### config.mk
export PLATFORM = ihp-sg13g2
export DESIGN_NAME = vga_text_fetch
export DESIGN_NICKNAME = d
export VERILOG_FILES = /design/src/rtl/vga_text_fetch.sv
export SDC_FILE = /design/constraint.sdc
export NUM_CORES = 1
export LEC_CHECK = 0
export ABC_AREA = 1
export ABC_CLOCK_PERIOD_IN_PS = 2200
export BUFFER_PORTS_ARGS = -buffer_cell sg13g2_buf_2
export CAP_MARGIN = 20
export CELL_PAD_IN_SITES_DETAIL_PLACEMENT = 1
export CELL_PAD_IN_SITES_GLOBAL_PLACEMENT = 1
export CORE_MARGIN = 20
export CORE_UTILIZATION = 41
export DETAILED_ROUTE_END_ITERATION = 8
export PLACE_DENSITY_LB_ADDON = 0.1
export SETUP_SLACK_MARGIN = 0.15
export SYNTH_ARGS = -nofsm -noshare
export SYNTH_HDL_FRONTEND = slang
export SYNTH_SLANG_ARGS = --single-unit
### constraint.sdc
create_clock -name clk -period 2.2 [get_ports clk]
set_input_delay 0.55 -clock clk [delete_from_list [all_inputs] [get_ports clk]]
set_output_delay 0.55 -clock clk [all_outputs]
set_load 0.01 [all_outputs]
### src/rtl/vga_text_fetch.sv
// Text-mode pixel fetch: character RAM -> font ROM -> RGB332 with aligned syncs, latency 4 clocks.
// Optional blinking underline cursor compiled in with VGA_TEXT_CURSOR_EN.
module vga_text_fetch #(
    parameter logic [7:0] FG_COLOR = 8'hFF,
    parameter logic [7:0] BG_COLOR = 8'h00,
    parameter int         COLS     = 50
) (
    input  logic        clk,
    input  logic        n_reset,
    input  logic [8:0]  pix,
    input  logic [8:0]  line,
    input  logic        visible,
    input  logic        h_sync_in,
    input  logic        v_sync_in,
    output logic [10:0] vram_addr,
    input  logic [7:0]  vram_rdata,
    output logic [10:0] font_addr,
    input  logic [7:0]  font_rdata,
    output logic [7:0]  rgb,
    output logic        h_sync,
    output logic        v_sync
`ifdef VGA_TEXT_CURSOR_EN
    ,
    input  logic [5:0]  cursor_col,
    input  logic [5:0]  cursor_row,
    input  logic        cursor_on
`endif
);

    localparam logic [10:0] COLS_W = 11'(COLS);
`ifdef VGA_TEXT_CURSOR_EN
    localparam int GROW_DEPTH = 4;
`else
    localparam int GROW_DEPTH = 2;
`endif

    // Index 0 is the newest stage; the top index carries data sampled 4 (or 2) edges ago.
    logic [3:0][2:0]            bit_sel_d;
    logic [GROW_DEPTH-1:0][2:0] grow_d;
    logic [3:0]                 vis_d;
    logic [3:0]                 hs_d;
    logic [3:0]                 vs_d;

    logic [10:0] vram_addr_s;
    logic [7:0]  rgb_s;
    logic        bit_on_s;
    logic        cursor_hit_s;

`ifdef VGA_TEXT_CURSOR_EN
    logic [3:0][5:0] col_d;
    logic [3:0][5:0] row_d;
    logic [4:0]      frame_cnt;
    logic            vs_in_prev;

    // Frame counter advances on each rising edge of the incoming vertical sync.
    always_ff @(negedge clk) begin
        if (!n_reset) begin
            frame_cnt  <= 5'd0;
            vs_in_prev <= 1'b0;
            col_d      <= '0;
            row_d      <= '0;
        end else begin
            vs_in_prev <= v_sync_in;
            if (v_sync_in && !vs_in_prev) begin
                frame_cnt <= frame_cnt + 5'd1;
            end else begin
                frame_cnt <= frame_cnt;
            end
            col_d <= {col_d[2:0], pix[8:3]};
            row_d <= {row_d[2:0], line[8:3]};
        end
    end
`endif

    // Character address and pixel colour selection.
    always_comb begin
        vram_addr_s = {5'd0, line[8:3]} * COLS_W + {5'd0, pix[8:3]};
        bit_on_s    = font_rdata[3'd7 - bit_sel_d[3]];
`ifdef VGA_TEXT_CURSOR_EN
        cursor_hit_s = cursor_on && frame_cnt[4] &&
                       (col_d[3] == cursor_col) && (row_d[3] == cursor_row) &&
                       (grow_d[3][2:1] == 2'b11);
`else
        cursor_hit_s = 1'b0;
`endif
        if (!vis_d[3]) begin
            rgb_s = 8'h00;
        end else if (bit_on_s || cursor_hit_s) begin
            rgb_s = FG_COLOR;
        end else begin
            rgb_s = BG_COLOR;
        end
    end

    // Fetch pipeline: addresses every edge, side-band shifted so rgb and syncs stay aligned.
    always_ff @(negedge clk) begin
        if (!n_reset) begin
            vram_addr <= 11'd0;
            font_addr <= 11'd0;
            rgb       <= 8'h00;
            h_sync    <= 1'b0;
            v_sync    <= 1'b0;
            bit_sel_d <= '0;
            grow_d    <= '0;
            vis_d     <= 4'd0;
            hs_d      <= 4'd0;
            vs_d      <= 4'd0;
        end else begin
            vram_addr <= vram_addr_s;
            font_addr <= {vram_rdata, grow_d[1]};
            rgb       <= rgb_s;
            h_sync    <= hs_d[3];
            v_sync    <= vs_d[3];
            bit_sel_d <= {bit_sel_d[2:0], pix[2:0]};
            grow_d    <= {grow_d[GROW_DEPTH-2:0], line[2:0]};
            vis_d     <= {vis_d[2:0], visible};
            hs_d      <= {hs_d[2:0], h_sync_in};
            vs_d      <= {vs_d[2:0], v_sync_in};
        end
    end

endmodule

== Word level (Yosys, flattened, before mapping) ==
Index checks and enable logic that the tools add are counted.

* Bits in writable memories: 0
* Input port bits: 39
* Output and inout bits: 32
* Latch bits: 0
* Memories kept: 0
* Bits in registers: 62
* Bits in read-only memories: 0

* Add/sub/neg operators: 2
* Multiply operators: 1
* Shift operators: 0
* Order comparisons: 1
* Div/mod/pow operators: 0
* Bitwise gates (word level): 0
* Reduce and logical (&&, ||, !) cells: 1
* Eq/ne operators: 0
* Multiplexer cells: 3

{| class="wikitable"
|+ Operators with widths
! operator !! count
|-
| $add A11 B6 Y11 || 1
|-
| $mul A6 B5 Y10 const B || 1
|-
| $mux W8 || 1
|-
| $lt A3 B4 Y1 const B || 1
|-
| $bmux W1 S3 || 1
|-
| $sub A3 B3 Y3 const A || 1
|-
| $reduce_and A2 Y1 || 1
|-
| $mux W1 || 1
|}

== Longest topological paths before layout ==
Gate-level depths: netlist of run 1.

* Depth in word-level cells: 4
* Gate-level depth with buffers: 18
* Mapped depth without buffers: 18

==> results of run 1 <==
kinds of logic (layout without fill, tap and decap cells):
group / count (synthesis) / in the layout / share of synthesized area (%)
flops: 55 / 55 / 60.4
other cells: 1 / 55 / 0.163
mux: 1 / 1 / 0.407
simple gates: 107 / 107 / 18.7
compound gates: 22 / 22 / 4.67
xor+xnor: 17 / 17 / 5.53
buf+inv: 76 / 310 / 10.2
through the flow:
stage | TNS [ns] | cells | hold WS, ns | power, mW | util, %
detailed placement | -4.63 | 449 | 0.246 | 1.81 | 58.1
global route | -8.50 | 567 | 0.252 | 2.63 | 70.4
finish | -7.29 | 567 | 0.229 | 2.52 | 70.4
CTS | -5.03 | 559 | 0.248 | 2.34 | 68.6
global placement | -4.14 | 449 | 0.242 | 1.80 | 58.1
floorplan | -2.55 | 333 | 0.241 | 1.68 | -
path summary, 6_finish.rpt:
kind	start	to	slack, ns
max	line[4]	vram_addr[10]	-0.77
min reg2reg	bit_sel_d[4]	bit_sel_d[7]	0.23
max reg2reg	bit_sel_d[11]	rgb[6]	1.31
min	bit_sel_d[4]	bit_sel_d[7]	0.23
Yosys cell counts (all sizes together):
cell type  instances  share of area [%]
xor2               7                2.3
mux2               1               0.41
nand2b             4               0.81
o21ai              6                1.2
nor3               5                1.0
nor2              11                1.9
xnor2             10                3.3
tiehi              1               0.16
a21oi             14                3.0
a22oi              2               0.49
nand3b             1               0.28
buf               13                2.5
nand3              3               0.61
nor2b              5                1.1
nand4              1               0.24
and2               1               0.20
inv               63                7.7
dfrbpq            55                 60
nand2             76                 13
where the power goes:
group | internal, mW | switching (mW)
logic | 0.183 | 0.205
clock network | 0.233 | 0.470
registers | 1.42 | 0.0120
registers in the layout (all words and copies together), names as in the netlist:
name	cells
bit_sel_d	12
font_addr	11
vram_addr	11
grow_d	6
hs_d	4
vis_d	4
vs_d	4
h_sync	1
rgb	1
v_sync	1
routing by layer:
layer,share of wire (%),global-route usage (%),up-vias
Metal1,-,-,1378
Metal2,58,26.8,1444
Metal3,34,10.4,150
Metal4,8.1,0.351,2
Metal5,0.024,0,-
repair_timing:
item	in CTS	in global routing
setup buffers	46	8
pin swaps	18	7
setup endpoints to repair	40	43
hold buffers	0	0
gates cloned	0	0
gates resized for setup	40	19
worst max-delay path, delay by kind of cell:
family	cells	cell delay [ns]
XOR/XNOR	3	0.57
AO/OA/AOI/OAI	1	0.14
AND/OR/NAND/NOR	6	0.48
buffers and inverters	3	0.24
area by class of cell:
type	instances	area [sq um]	share of cell area (%)
Sequential cell	55	2700	37.4
Clock buffer	9	131	1.81
Inverter	62	361	5.01
Tie cell	55	399	5.54
Multi-Input combinational cell	147	1400	19.4
Timing Repair Buffer	183	1910	26.6
Clock inverter	56	305	4.23
==> run summary, run 1 <==
Residual DRC = 0
CTS Buffer Depth = 2
Metal2 WL = 9.50 mm
CP required = 1.22 ns
Crit Path Category = input pin to flop
RSZ-0062 raised after global routing = yes
routed vias/inst = 5.25
Seq/Total Area, Yosys = 60.4%
Filler cells = 715
vias post-DR = 2974
setup slack at placement = -0.815 ns
final worst slack = -0.766 ns
P_leak = 168 nW
Hold Crit Class = flop to flop
CTS root buffer = buf_4
share of cells above drive strength 1 = 24.2%
cell area after layout = 7210 sq um
area of the core = 10200 sq um
Initial Utilization = 43.6%
synthesized area = 4460 sq um
placed instance area = 5940 sq um
final max-slew violation count = 0
DP Wirelength = 6.64 mm
Die ar. = 20800 sq um
Syn Area/Cell = 16.0 sq um
endpoint type of the worst setup path = flop
Iteration-0 DRC Markers = 277
Netlist cell types = 25
CTS Buf Count = 9
largest stage delay on the critical path = 0.21 ns
H-tree level count = 3
Metal3 Routed Length = 5.60 mm
CP max FO = 7
violated checks = setup timing
max-fanout violation count = 0
nets = 607
post-route ant nets = 0
max cap viols = 0
most common cell after layout, fill and taps aside = inv_1
most frequent CP cell = nand2_2
Clk pin slew, worst setup/hold paths = 0.07 ns
wirelength, routed = 16.4 mm
CTS tree = done
row count = 26
R2R depth = 5
Slew @ Worst Pin = 0.200 ns
most frequent cells in the layout = inv_1 (113), buf_1 (88), buf_2 (67)
Worst Path Arrival = 1.99 ns
PortBufs = 70
1st-pass router iterations = 5
initial antenna violation count = 0
VDD IR max = 0.00771 V
CTS sink count = 55
count of final setup violators = 18
Die Y = 144 um
Ys Warns = 1
Critical Path Slowest Stage Cell = xor2_1
first-pass GRT wire length = 20.6 mm
largest net degree at the start of global routing = 9
status = complete, but fails checks
Final Hold Vio Count = 0
Die X = 144 um
slew margin rel. = 92.0%
Syn-to-layout area delta = 61.5%
# IOs = 71
Metal4 WL = 1.34 mm
cell chain of the critical path = buf_16 -> nand2_1 -> a21oi_1 -> xnor2_1 -> xnor2_1 -> buf_1 -> xor2_1 -> nand2_2 -> nor2b_2 -> nand2_2 -> inv_2 -> nand2_2 -> nor2b_1
tap cells = 0
critical path launch point type = input pin
Pwr per Cell Area = 350 nW/um^2
overall routing resource usage = 8.85%
GRT Residual Overflow = 0
Yosys reg bits = 55
Worst Skew = 0.0430 ns
Mapped Cells = 279
WL/cell = 29.0 um
gpl congestion = 0.540
ANT cells = 0
Hold Path Stages = 2
worst skew pair latency = 0.27 ns
vias in the first global route = 2798
Note: power is estimated with default switching activity, not from simulation.
==> run 2: changes to the inputs <==
==> constraint.sdc (replaced) <==
create_clock -name clk -period 2.2 [get_ports clk]
set_input_delay 0.11 -clock clk [delete_from_list [all_inputs] [get_ports clk]]
set_output_delay 0.11 -clock clk [all_outputs]
set_load 0.01 [all_outputs]
==> run 2 against run 1 <==
Effect of this change:
- the flow still finishes with violations (setup timing)
- critical path depth increased by 1
- total power decreased by 8.5%
- die area unchanged
- sequential cell count unchanged
- non-clock buffer count decreased by 51
- highest routed layer is now Metal4
- cell area decreased by 10%
==> run summary, run 2 (synthesis results as in run 1) <==
CP max FO = 6 (-1)
cell chain of the critical path = buf_16 -> inv_8 -> nand2_2 -> nand2_2 -> nand3_1 -> buf_2 -> xnor2_1 -> o21ai_1 -> xor2_1 -> nor2b_2 -> nand2_2 -> inv_2 -> buf_2 -> nor3_2
ANT cells = 0 (unchanged)
endpoint type of the worst setup path = flop
# IOs = 71 (unchanged)
largest net degree at the start of global routing = 9 (unchanged)
row count = 26 (unchanged)
CTS root buffer = buf_4
Biggest register = bit_sel_d
Iteration-0 DRC Markers = 122 (-56%)
final max-slew violation count = 0 (unchanged)
most common cell after layout, fill and taps aside = inv_1
cell class contributing the biggest share of worst-path delay = simple AND/OR/NAND/NOR gates
Pwr per Cell Area = 356 nW/um^2 (+1.9%)
Syn-to-layout area delta = 45.0%
Bufs and invs on worst path = 5 (+2)
CTS Buf Count = 9 (unchanged)
GRT Residual Overflow = 0 (unchanged)
total power = 2.30 mW (-8.5%)
Residual DRC = 0 (unchanged)
P_leak = 210 nW (+25%)
Worst Skew = 0.00729 ns (-0.0357 ns)
most frequent CP cell = nand2_2
Worst Path Arrival = 1.35 ns (-0.64 ns)
area of the core = 10200 sq um (unchanged)
count of final setup violators = 5 (-13)
WL/cell = 17.6 um (-39%)
CTS tree = done
PortBufs = 70 (unchanged)
first-pass GRT wire length = 14.2 mm (-31%)
Die Y = 144 um (unchanged)
critical path launch point type = input pin
status = complete, but fails checks
Crit Path Category = input pin to flop
nets = 556 (-8.4%)
VDD IR max = 0.00328 V (-57%)
max-fanout violation count = 0 (unchanged)
wirelength, routed = 9.07 mm (-45%)
Filler cells = 744 (+4.1%)
tap cells = 0 (unchanged)
DP Wirelength = 6.53 mm (-1.6%)
max cap viols = 0 (unchanged)
most frequent cells in the layout = inv_1 (113), buf_2 (76), nand2_1 (67)
max reg flops = 12 (unchanged)
1st-pass router iterations = 4 (-1)
share of cells above drive strength 1 = 21.9% (-2.3 points)
Slew @ Worst Pin = 0.209 ns (+0.00879 ns)
routed vias/inst = 4.08 (-22%)
largest stage delay on the critical path = 0.17 ns (-0.04 ns)
Die ar. = 20800 sq um (unchanged)
CP required = 1.21 ns (about the same)
Die X = 144 um (unchanged)
slew margin rel. = 91.7% (-0.35 points)
Clk pin slew, worst setup/hold paths = 0.03 ns (-0.04 ns)
# hold bufs at CTS = 0 (unchanged)
post-route ant nets = 0 (unchanged)
CTS Buffer Depth = 2 (unchanged)
RSZ-0062 raised after global routing = yes
Placed Instances = 439 (-2.2%)
Initial Utilization = 43.6% (unchanged)
H-tree level count = 3 (unchanged)
vias in the first global route = 2219 (-21%)
initial antenna violation count = 0 (unchanged)
CTS sink count = 55 (unchanged)
violated checks = setup timing
Non-Filler Instances = 516 (-9.0%)
gpl congestion = 0.559 (+3.7%)
worst skew pair latency = 0.23 ns (-0.04 ns)
final worst slack = -0.145 ns (+0.621 ns)
Critical Path Slowest Stage Cell = o21ai_1
vias post-DR = 2104 (-29%)
Final Hold Vio Count = 0 (unchanged)
Largest regs = bit_sel_d: 12 flops, font_addr: 11 flops, vram_addr: 11 flops
Hold Crit Class = flop to flop
overall routing resource usage = 6.06% (-2.8 points)
-- run 2: changes by cell type in the layout (fill, tap and decap cells not counted) --
cell | previous run | this run
buf_1 | 88 | 52
buf_8 | 22 | 2
buf_2 | 67 | 76
nand2_1 | 62 | 67
nand2_2 | 14 | 9
buf_4 | 13 | 9
dfrbpq_1 | 53 | 55
dfrbpq_2 | 2 | 0
inv_4 | 1 | 0
inv_8 | 1 | 2
nor2_1 | 7 | 8
nor2_2 | 4 | 3
nor3_1 | 2 | 3
nor3_2 | 3 | 2
-- run 2: what timing repair did --
item / in CTS / in global routing
pin swaps: 11 / 11
gates resized for setup: 13 / 19
hold endpoints to repair: 0 / 0
setup endpoints to repair: 6 / 6
cloned: 0 / 0
setup buffers: 12 / 1
-- run 2: area by class of cell --
type                    count  area [sq um]  area share, %
flip-flops and latches     55          2690           41.6
multi-input cells         147          1370           21.2
inverters                  62           368           5.69
tie cells                  55           399           6.17
clock inverters            56           305           4.71
clock buffers               9           131           2.02
repair buffers            132          1200           18.6
-- run 2: worst paths after layout --
| path | from | end | slack [ns] | cells past startpoint |
|---|---|---|---|---|
| max | line[3] | vram_addr[9] | -0.15 | 14 |
| max reg2reg | bit_sel_d[11] | rgb[6] | 1.38 | 5 |
| min reg2reg | bit_sel_d[6] | bit_sel_d[9] | 0.25 | 2 |
| min | bit_sel_d[6] | bit_sel_d[9] | 0.25 | 2 |
-- run 2: power breakdown --
part           total [mW]  internal [mW]  switching (mW)
logic               0.300          0.149           0.150
clock network       0.576          0.230           0.345
registers            1.43           1.42         0.00930
-- run 2: metal layers --
layer / GRT usage [%] / vias up / wire length [um]
Metal5: 0 / - / 0
Metal2: 17.8 / 802 / 5830
Metal1: - / 1276 / -
Metal3: 7.66 / 26 / 3090
Metal4: 0.153 / 0 / 154
-- run 2: worst min-delay path: stages, from the launching register on --
cell	delay, ns
dfrbpq_1	0.16
nand2_1	0.04
inv_1	0.02
-- run 2: stage by stage --
step | setup slack [ns] | area [sq um] | TNS [ns] | hold slack [ns] | util, %
global placement | -0.287 | 5760 | -1.09 | 0.243 | 56.3
detailed placement | -0.374 | 5760 | -1.60 | 0.246 | 56.3
CTS | -0.0706 | 6360 | -0.215 | 0.249 | 62.2
finish | -0.145 | 6470 | -0.486 | 0.247 | 63.2
floorplan | -0.143 | 4880 | -0.240 | 0.241 | -
global route | -0.222 | 6470 | -0.990 | 0.259 | 63.2
==> run 3: changes to the inputs <==
--- a/config.mk
+++ b/config.mk
@@ -12,7 +12,7 @@
 export CELL_PAD_IN_SITES_DETAIL_PLACEMENT = 1
 export CELL_PAD_IN_SITES_GLOBAL_PLACEMENT = 1
 export CORE_MARGIN = 20
-export CORE_UTILIZATION = 41
+export CORE_UTILIZATION = 25
 export DETAILED_ROUTE_END_ITERATION = 8
 export PLACE_DENSITY_LB_ADDON = 0.1
 export SETUP_SLACK_MARGIN = 0.15
==> run 3 against run 2 <==
Effect of this change:
- the flow still finishes with violations (setup timing)
- worst setup slack gained 0.074 ns
- global-route usage shrank 2.1 points
- clock skew shrank 0.0019 ns
- sequential power is essentially flat
- clock-buffer cell count is the same
- first-iteration DRC count shrank 70%
- critical path type unchanged
- critical endpoint is now vram_addr[10]
- largest power group unchanged
==> run summary, run 3 (synthesis results as in run 1) <==
CP required = 1.21 ns (about the same)
Hold Path Stages = 2 (unchanged)
slew margin rel. = 93.0% (+1.3 points)
CTS Buf Count = 9 (unchanged)
max-fanout violation count = 0 (unchanged)
largest stage delay on the critical path = 0.16 ns (about the same)
Clk pin slew, worst setup/hold paths = 0.03 ns (about the same)
Initial Utilization = 26.0% (-18 points)
Die ar. = 30100 sq um (+45%)
gpl congestion = 0.565 (+0.93%)
Final Hold Vio Count = 0 (unchanged)
CTS tree = done
routed vias/inst = 3.94 (-3.5%)
CTS Buffer Depth = 2 (unchanged)
CTS root buffer = buf_4
# IOs = 71 (unchanged)
cell count along the critical path = 14 (unchanged)
Crit Path Category = input pin to flop
overall routing resource usage = 3.99% (-2.1 points)
most common cell after layout, fill and taps aside = inv_1
Largest regs = bit_sel_d: 12 flops, font_addr: 11 flops, vram_addr: 11 flops
VDD IR max = 0.00161 V (-51%)
Bufs and invs on worst path = 3 (-2)
Worst Skew = 0.00535 ns (-0.00194 ns)
Biggest register = bit_sel_d
Syn-to-layout area delta = 45.2%
Critical Path Slowest Stage Cell = xor2_1
post-route ant nets = 0 (unchanged)
max reg flops = 12 (unchanged)
Die Y = 174 um (+20%)
worst skew pair latency = 0.22 ns (about the same)
most frequent cells in the layout = inv_1 (112), buf_2 (72), nand2_1 (62)
wirelength, routed = 8.48 mm (-6.5%)
vias in the first global route = 2189 (-1.4%)
vias post-DR = 2031 (-3.5%)
1st-pass router iterations = 4 (unchanged)
Metal2 WL = 4.69 mm (-20%)
nets = 556 (unchanged)
Worst Path Arrival = 1.28 ns (-0.07 ns)
most frequent CP cell = nand2_2
H-tree level count = 3 (unchanged)
share of cells above drive strength 1 = 22.3% (+0.39 points)
final max-slew violation count = 0 (unchanged)
max cap viols = 0 (unchanged)
CTS sink count = 55 (unchanged)
area of the core = 17100 sq um (+68%)
violated checks = setup timing
ANT cells = 0 (unchanged)
GRT Residual Overflow = 0 (unchanged)
Metal4 WL = 0 um (-100%)
first-pass GRT wire length = 13.6 mm (-4.3%)
cell class contributing the biggest share of worst-path delay = simple AND/OR/NAND/NOR gates
row count = 34 (+31%)
Iteration-0 DRC Markers = 37 (-70%)
status = complete, but fails checks
tap cells = 0 (unchanged)
Hold Crit Class = flop to flop
P_leak = 644 nW (+210%)
Die X = 174 um (+20%)
initial antenna violation count = 0 (unchanged)
R2R depth = 5 (unchanged)
count of final setup violators = 4 (-1)
WL/cell = 16.4 um (-6.5%)
endpoint type of the worst setup path = flop
final worst slack = -0.0710 ns (+0.0741 ns)
setup TNS = -0.142 ns (+0.344 ns)
critical path launch point type = input pin
Slew @ Worst Pin = 0.176 ns (-0.0333 ns)
Metal3 Routed Length = 3.80 mm (+23%)
Residual DRC = 0 (unchanged)
largest net degree at the start of global routing = 9 (unchanged)
DP Wirelength = 6.51 mm (-0.35%)
cell chain of the critical path = buf_16 -> inv_8 -> nand3_1 -> nand3_1 -> nand2_2 -> nor2_2 -> a21oi_2 -> o21ai_1 -> xor2_1 -> nor2b_2 -> nand2_2 -> inv_2 -> nand2_2 -> nor2b_1
CP max FO = 6 (unchanged)
RSZ-0062 raised after global routing = yes
Pwr per Cell Area = 352 nW/um^2 (-1.2%)
PortBufs = 70 (unchanged)
setup slack at placement = -0.376 ns (-0.00250 ns)
placed instance area = 5770 sq um (about the same)
cell area after layout = 6480 sq um (+0.11%)
## run 3: changes by cell type in the layout (fill, tap and decap cells not counted), moves of 3 or more
| cell | previous run | this run |
|---|---|---|
| buf_1 | 52 | 55 |
| nand2_2 | 9 | 14 |
| nand2_1 | 67 | 62 |
| buf_2 | 76 | 72 |
## run 3: cell type report
type                    count  area [sq um]
clock buffers               9           131
flip-flops and latches     55          2690
clock inverters            56           305
fillers                  1314         10700
tie cells                  55           399
multi-input cells         147          1380
repair buffers            132          1200
inverters                  62           363
## run 3: worst paths after layout
| check | start | endpoint | slack [ns] |
|---|---|---|---|
| max | line[3] | vram_addr[10] | -0.07 |
| min | vis_d[3] | rgb[6] | 0.25 |
| max reg2reg | bit_sel_d[11] | rgb[6] | 1.44 |
| min reg2reg | vis_d[3] | rgb[6] | 0.25 |
## run 3: timing repair
| item | CTS | global route |
|---|---|---|
| setup buffers | 13 | 1 |
| gates resized for setup | 22 | 9 |
| hold buffers | 0 | 0 |
| endpoints found under the setup margin | 5 | 6 |
| pin swaps | 17 | 8 |
## run 3: metal layers
layer / track usage (%) / share of wire (%)
Metal5: 0 / 0
Metal3: 6.78 / 45
Metal4: 0 / 0
Metal2: 9.48 / 55
## run 3: worst min-delay path, cell delays in order (launching register included)
cell	delay, ns
dfrbpq_1	0.16
inv_1	0.03
nor3_1	0.03
## run 3: report_power, final
part / internal, mW / switching, mW
combinational: 0.148 / 0.140
clock: 0.230 / 0.332
sequential: 1.42 / 0.00860
total: 1.80 / 0.481
## run 3: through the flow
step	hold WS [ns]	total power [mW]	std cells	utilization, %
global placement	0.243	1.79	438	33.6
floorplan	0.241	1.68	333	-
global route	0.256	2.43	516	37.8
CTS	0.250	2.30	515	37.5
detailed placement	0.246	1.79	438	33.6
finish	0.249	2.28	516	37.8
